==> config.mk <==
export PLATFORM = ihp-sg13g2
export DESIGN_NAME = mem_access_unit
export DESIGN_NICKNAME = d
export VERILOG_FILES = /design/src/rtl/mem_access_unit_pkg.sv /design/src/rtl/mem_access_unit_load_extract.sv /design/src/rtl/mem_access_unit.sv
export SDC_FILE = /design/constraint.sdc
export NUM_CORES = 1
export LEC_CHECK = 0
export BUFFER_PORTS_ARGS = -buffer_cell sg13g2_buf_2
export CAP_MARGIN = 0
export CORE_MARGIN = 30
export CORE_UTILIZATION = 52
export DETAILED_ROUTE_END_ITERATION = 12
export HOLD_SLACK_MARGIN = 0.05
export PLACE_DENSITY = 0.86
export SLEW_MARGIN = 10
export SYNTH_ARGS = -nofsm -noshare
export SYNTH_HDL_FRONTEND = slang
export SYNTH_HIERARCHICAL = 1
export SYNTH_SLANG_ARGS = --single-unit
export TNS_END_PERCENT = 10
==> constraint.sdc <==
create_clock -name clk -period 1.75 [get_ports clk]
set_clock_uncertainty 0.1 [all_clocks]
set_input_delay 0.0875 -clock clk [delete_from_list [all_inputs] [get_ports clk]]
set_output_delay 0.0875 -clock clk [all_outputs]
set_load 0.005 [all_outputs]
==> src/rtl/mem_access_unit_pkg.sv <==
// Shared definitions for the memory-stage load/store unit: MIPS load/store
// opcodes, FSM state encoding, access size and an opcode decoder.
package mem_access_unit_pkg;

    localparam logic [5:0] OP_LB  = 6'h20;
    localparam logic [5:0] OP_LH  = 6'h21;
    localparam logic [5:0] OP_LW  = 6'h23;
    localparam logic [5:0] OP_LBU = 6'h24;
    localparam logic [5:0] OP_LHU = 6'h25;
    localparam logic [5:0] OP_SB  = 6'h28;
    localparam logic [5:0] OP_SH  = 6'h29;
    localparam logic [5:0] OP_SW  = 6'h2b;

    typedef enum logic [1:0] {
        ST_IDLE = 2'd0,
        ST_WAIT = 2'd1,
        ST_DONE = 2'd2
    } state_e;

    typedef enum logic [1:0] {
        SZ_BYTE = 2'd0,
        SZ_HALF = 2'd1,
        SZ_WORD = 2'd2
    } size_e;

    typedef struct packed {
        logic  legal;
        logic  store;
        size_e size;
        logic  sgn;
    } op_info_t;

    function automatic op_info_t decode_op(input logic [5:0] op);
        op_info_t info;
        info.legal = 1'b1;
        info.store = 1'b0;
        info.size  = SZ_WORD;
        info.sgn   = 1'b0;
        case (op)
            OP_LB:   begin info.size = SZ_BYTE; info.sgn = 1'b1; end
            OP_LH:   begin info.size = SZ_HALF; info.sgn = 1'b1; end
            OP_LW:   ;
            OP_LBU:  info.size = SZ_BYTE;
            OP_LHU:  info.size = SZ_HALF;
            OP_SB:   begin info.size = SZ_BYTE; info.store = 1'b1; end
            OP_SH:   begin info.size = SZ_HALF; info.store = 1'b1; end
            OP_SW:   info.store = 1'b1;
            default: info.legal = 1'b0;
        endcase
        return info;
    endfunction

    // Halfwords need an even address, words a multiple of four.
    function automatic logic misaligned(input size_e size, input logic [1:0] off);
        return ((size == SZ_HALF) && off[0]) || ((size == SZ_WORD) && (off != 2'b00));
    endfunction

endpackage

==> src/rtl/mem_access_unit_load_extract.sv <==
// Load data path: picks the addressed byte or halfword out of a memory word
// and sign- or zero-extends it to 32 bits. Purely combinational.
module load_extract
    import mem_access_unit_pkg::*;
(
    input  logic [31:0] word_i,
    input  logic [1:0]  off_i,
    input  size_e       size_i,
    input  logic        sgn_i,
    output logic [31:0] data_o
);

    logic [7:0]  byteSel;
    logic [15:0] halfSel;

    always_comb begin
        byteSel = word_i[7:0];
        case (off_i)
            2'd0: byteSel = word_i[7:0];
            2'd1: byteSel = word_i[15:8];
            2'd2: byteSel = word_i[23:16];
            2'd3: byteSel = word_i[31:24];
            default: byteSel = word_i[7:0];
        endcase
        halfSel = off_i[1] ? word_i[31:16] : word_i[15:0];

        data_o = word_i;
        case (size_i)
            SZ_BYTE: data_o = {{24{sgn_i & byteSel[7]}}, byteSel};
            SZ_HALF: data_o = {{16{sgn_i & halfSel[15]}}, halfSel};
            default: data_o = word_i;
        endcase
    end

endmodule

==> src/rtl/mem_access_unit.sv <==
// Memory-stage load/store unit: narrows stores into byte lanes, extends loads,
// and runs the req/ack handshake to data memory with a timeout.
module mem_access_unit
    import mem_access_unit_pkg::*;
#(
    parameter int TIMEOUT = 16,
    parameter int CNT_W   = 5
) (
    input  logic        clk,
    input  logic        rst,
    input  logic        req_valid,
    input  logic [5:0]  req_op,
    input  logic [31:0] req_addr,
    input  logic [31:0] req_wdata,
    output logic        stall,
    output logic        rsp_valid,
    output logic [31:0] rsp_rdata,
    output logic        addr_err,
    output logic        bus_err,
    output logic        mem_req,
    output logic        mem_we,
    output logic [3:0]  mem_be,
    output logic [31:0] mem_addr,
    output logic [31:0] mem_wdata,
    input  logic        mem_ack,
    input  logic [31:0] mem_rdata
);

    state_e      state_q, state_d;
    logic [CNT_W-1:0] waitCnt_q, waitCnt_d;
    logic [1:0]  off_q, off_d;
    size_e       size_q, size_d;
    logic        sgn_q, sgn_d;
    logic        memWe_q, memWe_d;
    logic [3:0]  memBe_q, memBe_d;
    logic [31:0] memAddr_q, memAddr_d;
    logic [31:0] memWdata_q, memWdata_d;
    logic [31:0] rdata_q, rdata_d;
    logic        addrErr_q, addrErr_d;
    logic        busErr_q, busErr_d;

    op_info_t    reqInfo;
    logic        reqBad;
    logic [3:0]  storeBe;
    logic [31:0] storeData;
    logic [31:0] loadData;

    assign reqInfo = decode_op(req_op);
    assign reqBad  = !reqInfo.legal || misaligned(reqInfo.size, req_addr[1:0]);

    load_extract u_loadExtract (
        .word_i (mem_rdata),
        .off_i  (off_q),
        .size_i (size_q),
        .sgn_i  (sgn_q),
        .data_o (loadData)
    );

    // Store lanes are replicated so the memory only has to honour byte enables.
    always_comb begin
        storeBe   = 4'b1111;
        storeData = req_wdata;
        case (reqInfo.size)
            SZ_BYTE: begin
                storeBe   = 4'b0001 << req_addr[1:0];
                storeData = {4{req_wdata[7:0]}};
            end
            SZ_HALF: begin
                storeBe   = req_addr[1] ? 4'b1100 : 4'b0011;
                storeData = {2{req_wdata[15:0]}};
            end
            default: ;
        endcase
        if (!reqInfo.store) begin
            storeBe   = 4'b1111;
            storeData = 32'd0;
        end
    end

    always_comb begin
        state_d    = state_q;
        waitCnt_d  = waitCnt_q;
        off_d      = off_q;
        size_d     = size_q;
        sgn_d      = sgn_q;
        memWe_d    = memWe_q;
        memBe_d    = memBe_q;
        memAddr_d  = memAddr_q;
        memWdata_d = memWdata_q;
        rdata_d    = rdata_q;
        addrErr_d  = addrErr_q;
        busErr_d   = busErr_q;

        case (state_q)
            ST_IDLE: begin
                if (req_valid) begin
                    addrErr_d = 1'b0;
                    busErr_d  = 1'b0;
                    if (reqBad) begin
                        addrErr_d = 1'b1;
                        rdata_d   = 32'd0;
                        state_d   = ST_DONE;
                    end else begin
                        off_d      = req_addr[1:0];
                        size_d     = reqInfo.size;
                        sgn_d      = reqInfo.sgn;
                        memWe_d    = reqInfo.store;
                        memBe_d    = storeBe;
                        memAddr_d  = {req_addr[31:2], 2'b00};
                        memWdata_d = storeData;
                        waitCnt_d  = '0;
                        state_d    = ST_WAIT;
                    end
                end
            end
            ST_WAIT: begin
                // An ack on the last allowed cycle still counts as success.
                if (mem_ack) begin
                    rdata_d = memWe_q ? 32'd0 : loadData;
                    state_d = ST_DONE;
                end else if (waitCnt_q == CNT_W'(TIMEOUT - 1)) begin
                    busErr_d = 1'b1;
                    rdata_d  = 32'd0;
                    state_d  = ST_DONE;
                end else begin
                    waitCnt_d = waitCnt_q + CNT_W'(1);
                end
            end
            ST_DONE: state_d = ST_IDLE;
            default: state_d = ST_IDLE;
        endcase
    end

    always_ff @(posedge clk) begin
        if (rst) begin
            state_q    <= ST_IDLE;
            waitCnt_q  <= '0;
            off_q      <= 2'b00;
            size_q     <= SZ_WORD;
            sgn_q      <= 1'b0;
            memWe_q    <= 1'b0;
            memBe_q    <= 4'b0000;
            memAddr_q  <= 32'd0;
            memWdata_q <= 32'd0;
            rdata_q    <= 32'd0;
            addrErr_q  <= 1'b0;
            busErr_q   <= 1'b0;
        end else begin
            state_q    <= state_d;
            waitCnt_q  <= waitCnt_d;
            off_q      <= off_d;
            size_q     <= size_d;
            sgn_q      <= sgn_d;
            memWe_q    <= memWe_d;
            memBe_q    <= memBe_d;
            memAddr_q  <= memAddr_d;
            memWdata_q <= memWdata_d;
            rdata_q    <= rdata_d;
            addrErr_q  <= addrErr_d;
            busErr_q   <= busErr_d;
        end
    end

    assign stall     = ((state_q == ST_IDLE) && req_valid) || (state_q == ST_WAIT);
    assign mem_req   = (state_q == ST_WAIT);
    assign rsp_valid = (state_q == ST_DONE);
    assign addr_err  = rsp_valid & addrErr_q;
    assign bus_err   = rsp_valid & busErr_q;
    assign rsp_rdata = rdata_q;
    assign mem_we    = memWe_q;
    assign mem_be    = memBe_q;
    assign mem_addr  = memAddr_q;
    assign mem_wdata = memWdata_q;

endmodule

# Word-level counts from Yosys, hierarchy flattened
# Index checks and enable logic that the tools add are counted.
word_totals:
  ff_bits: 113
  inputBits: 106
  output_inout_bits: 106
  word_cells: 100
op_classes:
  addsub: 1
  n_eq_ne: 24
  shifts: 1
  mux: 33
  bitwise: 5
  reduce_logical: 24
ops:
  columns: ["op", "count"]
  rows:
  - ["32-bit two-way mux", 6]
  - ["32-bit one-hot mux with 2 select lines", 3]
  - ["6-bit equality test (second input constant)", 8]
  - ["8-bit one-hot mux with 4 select lines", 1]
  - ["5-bit two-way mux", 4]
  - ["16-bit two-way mux", 1]
  - ["2-bit != test (second input constant)", 5]
  - ["5-bit one-hot mux with 2 select lines", 1]
  - ["3-bit OR reduction", 3]
  - ["2-bit by 1-bit equality test with 1-bit output (second input constant)", 4]
  - ["2-bit equality test (second input constant)", 4]
  - ["2-bit logical NOT", 4]
  - ["2-bit two-way mux", 4]
  - ["4-bit two-way mux", 2]
  - ["2-bit one-hot mux with 2 select lines", 2]
  - ["4-bit one-hot mux with 2 select lines", 1]
  - ["4-bit AND reduction", 2]
  - ["8-bit OR reduction", 1]
  - ["1-bit two-way mux", 7]
  - ["5-bit by 1-bit adder with 5-bit output (second input constant)", 1]
  - ["5-bit by 4-bit equality test with 1-bit output (second input constant)", 1]
  - ["5-bit AND reduction", 1]
  - ["1-bit AND", 4]
  - ["2-bit AND reduction", 2]
  - ["11 further kinds", 16]

# Depth between registers and ports, before layout
# Gate-level depths: netlist of run 1.
depth:
  ltp_word: 10
  mapped_depth: 10

# Modules after synthesis
# The synthesis of run 1 kept the hierarchy.
by_module_without_submodules:
  columns: ["mod", "n_inst", "cells_per_inst", "area_per_inst_um2"]
  rows:
  - ["mem_access_unit", 1, 605, 10262.2]
  - ["load_extract", 1, 104, 1220.3]

# Least setup slack after synthesis of run 1
# OpenSTA, ideal clock, no wires.
synth_path:
  kind: "in2reg"
  from: "input port req_op[4]"
  to: "register waitCnt_q[1]"
  arrival_time_ps: 1020
  required_ps: 1528
  path_slack_ps: 508
  path_stages: 7
  n_path_buf: 2
  cell_sequence: "nand2b_1 > buf_2 > or4_1 > buf_1 > a221oi_1 > nand2b_1 > mux2_1"
synth_between:
  elab_chain_cells: 9
synth_rtl:
  columns: ["element", "line", "text"]
  rows:
  - ["from (decl)", "mem_access_unit.sv:12", "input logic [5:0] req_op,"]
  - ["6-bit equality test", "mem_access_unit_pkg.sv:39", "case (op)"]
  - ["3-bit OR reduction (no source line)", null, null]
  - ["2-bit one-hot mux with 2 select lines", "mem_access_unit_pkg.sv:39", null]
  - ["2-bit by 1-bit equality test with 1-bit output or 2-bit equality test (tied branches)", "mem_access_unit_pkg.sv:55", "return ((size == SZ_HALF) && off[0]) || ((size == SZ_WORD) && (off != 2'b00));"]
  - ["1-bit logical AND", "mem_access_unit_pkg.sv:55", null]
  - ["1-bit logical OR", "mem_access_unit_pkg.sv:55", null]
  - ["1-bit logical OR (*)", "mem_access_unit.sv:49", "assign reqBad = !reqInfo.legal || misaligned(reqInfo.size, req_addr[1:0]);"]
  - ["2-bit != test (no source line) (*)", null, null]
  - ["5-bit AND reduction (no source line) (*)", null, null]
  - ["to (signal assigned)", "mem_access_unit.sv:150", "waitCnt_q <= waitCnt_d;"]
  - ["to (decl)", "mem_access_unit.sv:30", "logic [CNT_W-1:0] waitCnt_q, waitCnt_d;"]
# Every way passes the cells marked *; elsewhere a longest branch is shown, timed or not.
# A chain may end at the register's enable or synchronous reset.

# Worst setup path in the final report of run 1
layout_path:
  from: "register state_q[0]"
  to: "register memAddr_q[25], in the netlist mem_addr[25]"
layout_between:
  elab_chain_cells: 2
layout_rtl:
  columns: ["element", "line", "text"]
  rows:
  - ["from (decl)", "mem_access_unit.sv:29", "state_e state_q, state_d;"]
  - ["from (signal assigned)", "mem_access_unit.sv:149", "state_q <= state_d;"]
  - ["2-bit logical NOT", "mem_access_unit.sv:94", "case (state_q)"]
  - ["3-bit AND reduction (no source line)", null, null]
  - ["to (signal assigned)", "mem_access_unit.sv:156", "memAddr_q <= memAddr_d;"]
  - ["to (decl)", "mem_access_unit.sv:36", "logic [31:0] memAddr_q, memAddr_d;"]
# Every way passes these cells.

==> results of run 1 <==
[cell families (layout without fill, tap and decap cells)]
logic type / count (synthesis) / in the layout
buf+inv: 88 / 511
mux: 43 / 43
compound gates: 200 / 200
simple gates: 263 / 263
flops: 113 / 113
other cells: 2 / 115
[power by group through the flow]
stage	clock network (uW)	registers, uW	logic (uW)
5_1_grt	4030	3540	726
2_1_floorplan	0	3560	273
3_5_place_dp	0	3570	444
3_3_place_gp	0	3570	436
4_1_cts	3820	3540	601
6_report	3900	3540	698
[layer usage]
layer	part of all wire (%)	up-vias
Metal5	0.57	-
Metal4	16	64
Metal3	39	953
Metal2	45	4070
Metal1	-	3556
[cell usage after synthesis, types with 2 or more instances]
cell,n,area (um^2)
buf_8,6,141.5
a22oi_1,22,238.7
nor4_1,4,43.55
mux4_1,2,76.20
buf_4,12,174.2
buf_1,42,304.8
nand3_1,47,426.4
nor2_1,14,101.6
and2_1,7,63.50
nand3b_1,2,25.40
nand2b_1,14,127.0
nor4_2,2,43.55
inv_1,11,59.88
mux2_1,41,743.9
nor2b_1,6,54.43
nor3_1,14,127.0
a21oi_1,43,390.1
dfrbpq_1,113,5536
a21o_1,17,215.9
and3_1,3,38.10
o21ai_1,113,1025
nand4_1,35,381.0
buf_2,15,136.1
nand2_1,108,783.8
or2_1,2,18.14
a221oi_1,5,72.58
[timing repair]
action / 4_1_cts / 5_1_grt
hold buffers: 119 / 0
setup buffers: 0 / 14
gates resized for setup: 0 / 18
setup endpoints to repair: 0 / 63
hold endpoints to repair: 110 / 0
[flip-flops by register name, indices dropped and copies added, names as in the netlist]
register,cells
busErr_q,1
rsp_rdata,32
size_q,2
addrErr_q,1
mem_wdata,32
mem_addr,30
off_q,2
state_q,2
mem_be,4
waitCnt_q,5
sgn_q,1
mem_we,1
[cell type report]
cell class / count / area [um^2] / share of cell area [%]
sequential: 113 / 5538 / 31.15
tie: 115 / 834.6 / 4.695
inverter: 12 / 67.13 / 0.3777
timing repair buffer: 435 / 4656 / 26.19
multi-input combinational: 506 / 5095 / 28.66
clock inverter: 15 / 81.65 / 0.4593
clock buffer: 49 / 1504 / 8.462
[stage by stage]
| step | total power [uW] | cell area, um^2 | util (%) | cells | setup slack (ns) |
|---|---|---|---|---|---|
| after global placement | 4002 | 14090 | 64.45 | 1048 | 0.2397 |
| after global routing | 8295 | 17780 | 81.30 | 1245 | -0.1201 |
| after CTS | 7964 | 17620 | 80.59 | 1231 | 0.003968 |
| after floorplan | 3838 | 12300 | - | 822 | 0.5079 |
| after detailed placement | 4011 | 14090 | 64.45 | 1048 | 0.1182 |
| final | 8142 | 17780 | 81.30 | 1245 | -0.05896 |
[worst register-to-register path: stages (launching register included)]
cell and delay, ns:
dfrbpq_1 0.24, nor2_2 0.17, and2_2 0.19, buf_1 0.20, buf_1 0.18, buf_1 0.22
nand3_1 0.20, a21oi_1 0.16
[path summary, 6_finish.rpt]
| path | end | depth (start not counted) |
|---|---|---|
| setup / recovery | mem_addr[25] | 7 |
| hold / removal | waitCnt_q[4] | 5 |
| setup reg to reg | mem_addr[25] | 7 |
| hold reg to reg | rsp_rdata[0] | 2 |
==> impl_metrics.py, run 1 <==
metrics = {
    "status": {
        "status": "finished, violations left",
        "violations": "fanout limit, setup timing",
    },
    "placed_design": {
        "gp_congestion": 0.6082,
        "place_hpwl_um": 26070,
        "portBuffers": 209,
    },
    "power_and_ir_drop": {
        "internal-power_uw": 6586,
        "cellPowerDensity_nw_per_um2": 458.1,
        "p_seq_share_pct": 43.5,
        "clock_power_share_pct": 47.9,
        "p_leak_uw": 0.4529,
        "switchingPower_uw": 1556,
        "ir_drop_mv": 9.135,
        "switching_share_pct": 19.10,
        "pwr-share-comb_pct": 8.6,
    },
    "worst_setup_path": {
        "crit_path_top_delay_cell": "dfrbpq_1",
        "crit_top_cell": "buf_1",
        "crit_path_start": "state_q[0]",
        "path_cells": "nor2_2, and2_2, buf_1, buf_1, buf_1, nand3_1, a21oi_1",
        "critPathKind": "flop to flop",
        "startpoint_type": "flop",
        "cpLargestDelayFamily": "buffers and inverters",
        "critPathMaxFanout": 8,
        "rrSetupSlack_ns": -0.06,
        "critPathMaxStageDelay_ns": 0.24,
        "crit_buf_inv": 3,
        "cp.required_ns": 1.87,
        "r2r-start": "state_q[0]",
        "arrival_ns": 1.93,
        "cp-end-kind": "flop",
    },
    "clocking": {
        "clkSinkCount": 113,
        "clock_latency_ns": 0.37,
        "root_buffer": "buf_8",
        "cts_tree": "built",
        "clk_transition_reported_paths_ns": 0.03,
        "numCtsBuffers": 49,
        "clockBufferDepth": 3,
        "h-tree-depth": 5,
    },
    "routing": {
        "drcViolationCount": 0,
        "wire_per_inst_um": 38.50,
        "avgViaCountPerCell": 6.942,
        "routed_wl_um": 47930,
        "wl_metal3_um": 18510,
        "routedLengthmetal2_um": 21530,
        "firstDrtPassIters": 5,
        "drt_iter0_drc": 1041,
        "vias": 8643,
        "wl_metal4_um": 7620,
        "antenna_left": 0,
    },
    "yosys": {
        "synth_comb_area_leader": "simple AND/OR/NAND/NOR gates",
        "synth-compound-area-share_pct": 16.92,
        "synth_seq_area_share_pct": 48.21,
        "ys.flop_type": "dfrbpq_1",
        "syn_area_um2": 11480,
        "synth_area_per_cell_um2": 16.20,
        "synthDistinctLibCells": 35,
        "synth_mux_area_share_pct": 7.142,
        "synthXorXnorAreaFrac_pct": 0,
        "yosys_warnings": 4,
        "ys_seq_elements": 113,
        "syn_inst": 709,
        "yosys.area_share.simple_pct": 20.04,
    },
    "floorplanning": {
        "die-area_um2": 43520,
        "dieWidth_um": 208.6,
        "num_rows": 39,
        "num_tap_cells": 0,
        "die_h_um": 208.6,
        "core_area_um2": 21870,
        "ioPinCount": 212,
        "start_util_pct": 52.52,
    },
    "timing": {
        "hold_viol": 0,
        "tightest_slew_ns": 0.4755,
        "slew_headroom_pct": 81.04,
        "finalSetupViolations": 6,
        "slew_viol_final": 0,
        "min_period_ns": 1.809,
        "period_share_pct": 103.4,
        "whs_ns": 0.1068,
        "drv_fanout": 1,
        "setup_tns_ns": -0.1561,
        "setup_ws_ns": -0.05896,
        "fmax_mhz": 552.8,
    },
    "final_layout": {
        "final_cell_mix": "222 x buf_2, 119 x dlygate4sd3_1, 113 x o21ai_1, 113 x tiehi, 112 x dfrbpq_1",
        "area_delta_synth_final_pct": 54.80,
        "final_common_cell": "buf_2",
        "antennaDiodeCount": 0,
        "num-fill-cells": 662,
        "final_nets": 1338,
        "drive_gt1_share_pct": 22.97,
    },
    "grt": {
        "busiest_layer": "Metal2",
        "grt_pass1_wl_um": 63000,
        "grt.total_usage_pct": 13.30,
        "gr-usage-metal2_pct": 34.84,
        "grt_util_metal4_pct": 2.419,
        "grt_pass1_vias": 7857,
        "grt_max_degree": 17,
        "use_metal3_pct": 18.10,
        "gr-total-overflow": 0,
        "antenna_found_initial": 0,
    },
    "min_path": {
        "hold_path_class": "input port to flop",
        "holdCritStartpoint": "req_op[5]",
    },
    "run": {
        "cap_violations": 0,
    },
}
No activity file was read; power rests on OpenSTA's default activity.
==> inputs of run 2 (changes only) <==
--- a/config.mk
+++ b/config.mk
@@ -5,6 +5,7 @@
 export SDC_FILE = /design/constraint.sdc
 export NUM_CORES = 1
 export LEC_CHECK = 0
+export ABC_CLOCK_PERIOD_IN_PS = 1750
 export BUFFER_PORTS_ARGS = -buffer_cell sg13g2_buf_2
 export CAP_MARGIN = 0
 export CORE_MARGIN = 30
@@ -12,9 +13,9 @@
 export DETAILED_ROUTE_END_ITERATION = 12
 export HOLD_SLACK_MARGIN = 0.05
 export PLACE_DENSITY = 0.86
+export REMOVE_ABC_BUFFERS = 1
 export SLEW_MARGIN = 10
 export SYNTH_ARGS = -nofsm -noshare
 export SYNTH_HDL_FRONTEND = slang
-export SYNTH_HIERARCHICAL = 1
 export SYNTH_SLANG_ARGS = --single-unit
 export TNS_END_PERCENT = 10
==> impl_metrics.py, run 2 <==
metrics = {
    "routing": {
        "avgViaCountPerCell": 5.907,
        "antenna_left": 0,
        "vias": 6959,
        "firstDrtPassIters": 5,
        "routed_wl_um": 37480,
        "wire_per_inst_um": 31.82,
        "drt_iter0_drc": 523,
        "drcViolationCount": 0,
    },
    "power_and_ir_drop": {
        "cellPowerDensity_nw_per_um2": 456.8,
        "p_leak_uw": 0.4146,
        "ir_drop_mv": 20.18,
    },
    "worst_setup_path": {
        "cp-end-kind": "flop",
        "startpoint_type": "input port",
        "critPathKind": "input port to flop",
        "r2r-start": "state_q[0]",
        "critPathMaxFanout": 8,
        "cp.required_ns": 1.85,
        "crit_path_start": "req_op[4]",
        "rr_worst_depth": 7,
        "r2r-end": "mem_wdata[12]",
        "critPathCapture": "mem_wdata[15]",
        "arrival_ns": 1.90,
        "rrSetupSlack_ns": 0.05,
    },
    "grt": {
        "gr-total-overflow": 0,
        "grt_pass1_wl_um": 53890,
        "grt_pass1_vias": 6912,
        "grt.total_usage_pct": 11.37,
        "grt_max_degree": 17,
        "antenna_found_initial": 0,
    },
    "final_layout": {
        "antennaDiodeCount": 0,
        "num-fill-cells": 730,
        "final_common_cell": "buf_2",
        "final_cell_mix": "219 x buf_2, 117 x dlygate4sd3_1, 113 x dfrbpq_1, 113 x tiehi, 108 x a21oi_1",
        "final_nets": 1271,
        "area_delta_synth_final_pct": 52.50,
        "drive_gt1_share_pct": 23.68,
    },
    "placed_design": {
        "place_hpwl_um": 23500,
        "gp_congestion": 0.5972,
        "portBuffers": 209,
    },
    "yosys": {
        "synth_area_leader_cell": "dfrbpq_1",
        "synth_commonest_cells": "113 x dfrbpq_1, 109 x a21oi_1, 82 x nand2b_1, 65 x nand2_1",
        "netlist.area_leader.share_pct": 49.06,
        "syn_area_um2": 11280,
        "synth_area_leaders": "dfrbpq_1 49%, a21oi_1 8.8%, nand2b_1 6.6%, mux2_1 5.8%, a21o_1 4.6%",
        "synth_area_per_cell_um2": 17.17,
        "synthDistinctLibCells": 31,
        "synth_seq_area_share_pct": 49.06,
        "yosys_warnings": 1,
        "ys_seq_elements": 113,
        "syn_inst": 657,
        "synth_most_common_cell": "dfrbpq_1",
        "ys.flop_type": "dfrbpq_1",
    },
    "timing": {
        "fmax_mhz": 555.1,
        "slew_headroom_pct": 87.44,
        "setup_tns_ns": -0.09189,
        "min_period_ns": 1.801,
        "rsz0062_at_grt": "true",
        "drv_fanout": 1,
        "tightest_slew_ns": 0.3150,
        "period_share_pct": 102.9,
        "whs_ns": 0.1726,
        "slew_viol_final": 0,
        "finalSetupViolations": 2,
        "hold_viol": 0,
        "setup_ws_ns": -0.05141,
    },
    "floorplanning": {
        "die-area_um2": 42980,
        "core_area_um2": 21100,
        "num_rows": 38,
        "ioPinCount": 212,
        "num_tap_cells": 0,
        "dieWidth_um": 207.3,
        "die_h_um": 207.3,
        "start_util_pct": 53.48,
    },
    "status": {
        "violations": "fanout limit, setup timing",
        "status": "finished, violations left",
    },
    "clocking": {
        "root_buffer": "buf_8",
        "h-tree-depth": 5,
        "numCtsBuffers": 49,
        "clkSinkCount": 113,
        "clk_transition_reported_paths_ns": 0.03,
        "clockBufferDepth": 3,
        "cts_tree": "built",
        "clock_latency_ns": 0.36,
    },
    "run": {
        "cap_violations": 0,
    },
    "min_path": {
        "hold_path_class": "input port to flop",
    },
}
==> run 2: changes by cell type in the layout (fill, tap and decap cells not counted), sizes merged, moves of 11 or more <==
cell    before  now
a21oi       43  109
nand2      108   66
o21ai      113    8
a22oi       22   10
nor2b        7   18
nand4       35    1
buf        365  334
nand2b      15   83
nand3b       2   16
a21o        17   41
==> run 2: routing by layer <==
metal | wire length, um | track usage (%) | up-vias
Metal1 | - | - | 3266
Metal2 | 19360 | 29.77 | 3286
Metal3 | 15330 | 16.41 | 398
Metal4 | 2742 | 0.8348 | 9
Metal5 | 45 | 0 | -
==> run 2: repair_timing <==
action                                 in CTS  in global routing
setup buffers                               0                  0
setup endpoints to repair                   0                 18
hold buffers                              118                  0
endpoints found under the hold margin     109                  0
resized for setup                           0                 11
==> run 2: kinds of logic (layout without fill, tap and decap cells) <==
logic type / Yosys count / after routing / synth area share (%)
and+or+nand+nor: 267 / 267 / 20.94
AOI/OAI and AO/OA: 171 / 171 / 15.37
DFF: 113 / 113 / 49.06
buffers and inverters: 68 / 476 / 8.716
muxes: 36 / 36 / 5.789
other: 2 / 115 / 0.1286
==> run 2: final cells by class <==
type                    count  area (um^2)  area share, %
repair buffers            403         4431          25.75
tie cells                 115        834.6          4.850
clock buffers              49         1504          8.741
inverters                   9        50.80         0.2952
multi-input cells         474         4770          27.72
flip-flops and latches    113         5536          32.17
clock inverters            15        81.65         0.4745
==> run 2: how the worst min path moves through the flow <==
stage	cells after the start	end	startpoint	slack, ns
after detailed placement	3	mem_addr[23]	req_addr[23]	0.16
after global placement	3	mem_addr[15]	req_addr[15]	0.16
after global routing	4	mem_addr[26]	req_addr[26]	0.15
after CTS	4	mem_addr[26]	req_addr[26]	0.15
final	4	mem_addr[26]	req_addr[26]	0.17
after floorplan	1	mem_addr[10]	rst	0.04
==> run 2: power breakdown <==
part	switching [uW]	internal [uW]	total [uW]
clock	1110	2730	3840
sequential	5.96	3510	3520
combinational	214	283	497
==> run 2: worst max-delay path, stage by stage <==
cell and delay, ns:
buf_2 0.06, dlygate4sd3_1 0.39, nor2b_2 0.08, dlygate4sd3_1 0.39
nand2_1 0.06, nor2_2 0.13, buf_1 0.19, buf_2 0.19
nand3_1 0.13, a21oi_1 0.20
==> run 2: per-stage QoR <==
| step | util (%) | instances | setup slack [ns] | power, uW | instance area, um^2 |
|---|---|---|---|---|---|
| 2_1_floorplan | - | 711 | -3.023 | 3705 | 11170 |
| 3_3_place_gp | 64.77 | 996 | 0.2632 | 3845 | 13660 |
| 3_5_place_dp | 64.77 | 996 | 0.1576 | 3851 | 13660 |
| 4_1_cts | 81.42 | 1178 | 0.01713 | 7792 | 17180 |
| 5_1_grt | 81.56 | 1178 | -0.08764 | 8045 | 17210 |
| 6_report | 81.56 | 1178 | -0.05141 | 7860 | 17210 |
==> inputs of run 3 (changes only) <==
--- a/config.mk
+++ b/config.mk
@@ -12,6 +12,7 @@
 export CORE_UTILIZATION = 52
 export DETAILED_ROUTE_END_ITERATION = 12
 export HOLD_SLACK_MARGIN = 0.05
+export MAX_ROUTING_LAYER = Metal4
 export PLACE_DENSITY = 0.86
 export REMOVE_ABC_BUFFERS = 1
 export SLEW_MARGIN = 10
==> impl_metrics.py, run 3 (synthesized netlist as in run 2, its figures left out) <==
metrics = {
    "timing": {
        "period_share_pct": 103.3,
        "setup_tns_ns": -0.09670,
        "min_period_ns": 1.808,
        "finalSetupViolations": 2,
        "tightest_slew_ns": 0.3136,
        "fmax_mhz": 553.1,
        "rsz0062_at_grt": "true",
        "slew_headroom_pct": 87.49,
        "slew_viol_final": 0,
        "setup_ws_ns": -0.05796,
        "drv_fanout": 1,
        "hold_viol": 0,
    },
    "placed_design": {
        "portBuffers": 209,
        "place_ws_ns": 0.1576,
        "dp_cells": 996,
        "place_hpwl_um": 23500,
        "gp_congestion": 0.7504,
    },
    "worst_setup_path": {
        "cp.required_ns": 1.87,
        "critPathKind": "input port to flop",
        "crit_path_top_delay_cell": "dlygate4sd3_1",
        "critPathMaxFanout": 8,
        "critPathMaxStageDelay_ns": 0.41,
        "path_cells": "dlygate4sd3_1, buf_2, a22oi_1, nand3b_1, a221oi_1, buf_4, buf_2, nand3_1, dlygate4sd3_1, a21oi_1",
        "arrival_ns": 1.93,
        "cp-end-kind": "flop",
        "startpoint_type": "input port",
    },
    "grt": {
        "grt_max_degree": 17,
        "gr-total-overflow": 0,
        "grt_pass1_wl_um": 54120,
        "busiest_layer": "Metal2",
        "grt_pass1_vias": 6952,
        "grt_util_metal4_pct": 0.8142,
        "gr-usage-metal2_pct": 29.84,
        "use_metal3_pct": 16.40,
        "grt.total_usage_pct": 15.74,
        "antenna_found_initial": 0,
    },
    "floorplanning": {
        "die_h_um": 207.3,
        "num_rows": 38,
        "num_tap_cells": 0,
        "die-area_um2": 42980,
        "dieWidth_um": 207.3,
        "start_util_pct": 53.48,
        "core_area_um2": 21100,
        "ioPinCount": 212,
    },
    "clocking": {
        "cts_tree": "built",
        "numCtsBuffers": 49,
        "clock_latency_ns": 0.36,
        "cts_setup_buffers": 0,
        "h-tree-depth": 5,
        "clk_transition_reported_paths_ns": 0.03,
        "clkSinkCount": 113,
        "clockBufferDepth": 3,
        "root_buffer": "buf_8",
    },
    "final_layout": {
        "area_delta_synth_final_pct": 52.50,
        "final_common_cell": "buf_2",
        "fin_cells": 1178,
        "antennaDiodeCount": 0,
        "final_cell_mix": "219 x buf_2, 117 x dlygate4sd3_1, 113 x dfrbpq_1, 113 x tiehi, 108 x a21oi_1",
        "drive_gt1_share_pct": 23.68,
        "final_nets": 1271,
    },
    "status": {
        "status": "finished, violations left",
        "violations": "fanout limit, setup timing",
    },
    "power_and_ir_drop": {
        "total_power_uw": 7860,
        "cellPowerDensity_nw_per_um2": 456.8,
        "p_leak_uw": 0.4146,
        "ir_drop_mv": 20.21,
    },
    "routing": {
        "routed_wl_um": 37540,
        "firstDrtPassIters": 5,
        "drcViolationCount": 0,
        "avgViaCountPerCell": 5.935,
        "wire_per_inst_um": 31.87,
        "drt_iter0_drc": 552,
        "vias": 6992,
        "antenna_left": 0,
    },
    "min_path": {
        "hold_path_class": "input port to flop",
    },
    "run": {
        "cap_violations": 0,
    },
}
==> run 3: cell counts in the layout (fill, tap and decap cells not counted) <==
Identical to the previous run, type by type.
==> run 3: final cells by class <==
cell class | instances | area (um^2)
clock inverters | 15 | 81.65
multi-input cells | 474 | 4770
flip-flops and latches | 113 | 5536
clock buffers | 49 | 1504
tie cells | 115 | 834.6
fillers | 730 | 3890
repair buffers | 403 | 4431
inverters | 9 | 50.80
==> run 3: report_power, final <==
part / total [uW] / switching, uW / internal [uW]
logic: 498 / 214 / 283
registers: 3520 / 6.10 / 3510
clock network: 3840 / 1110 / 2730
==> run 3: repair_timing <==
action / 4_1_cts / 5_1_grt
hold endpoints to repair: 109 / 0
hold buffers: 118 / 0
resized for setup: 0 / 11
endpoints found under the setup margin: 0 / 16
==> run 3: metrics by stage <==
| stage | util [%] | cell area, um^2 | hold slack (ns) |
|---|---|---|---|
| floorplan | - | 11170 | 0.04022 |
| global placement | 64.77 | 13660 | 0.1589 |
| detailed placement | 64.77 | 13660 | 0.1600 |
| CTS | 81.42 | 17180 | 0.1506 |
| global route | 81.56 | 17210 | 0.1510 |
| finish | 81.56 | 17210 | 0.1692 |
==> run 3: path summary, 6_finish.rpt <==
kind,from,end,slack [ns],cells after the start
worst max-delay path,req_op[0],mem_wdata[12],-0.06,10
worst min-delay path,req_addr[26],mem_addr[26],0.17,4
worst max register to register,state_q[0],mem_wdata[12],0.04,7
worst min register to register,waitCnt_q[4],waitCnt_q[4],0.19,2
==> run 3: worst max-delay path, delay by kind of cell <==
family                 cells  cell delay [ns]
buffers and inverters      5             1.19
AOI/OAI and AO/OA          3             0.41
and+or+nand+nor            2             0.23
==> run 3: layer usage <==
layer | routed length [um] | share of wire (%) | vias up
Metal1 | - | - | 3263
Metal2 | 19400 | 52 | 3327
Metal3 | 15440 | 41 | 402
Metal4 | 2703 | 7.2 | 0
Metal5 | 0 | 0 | -
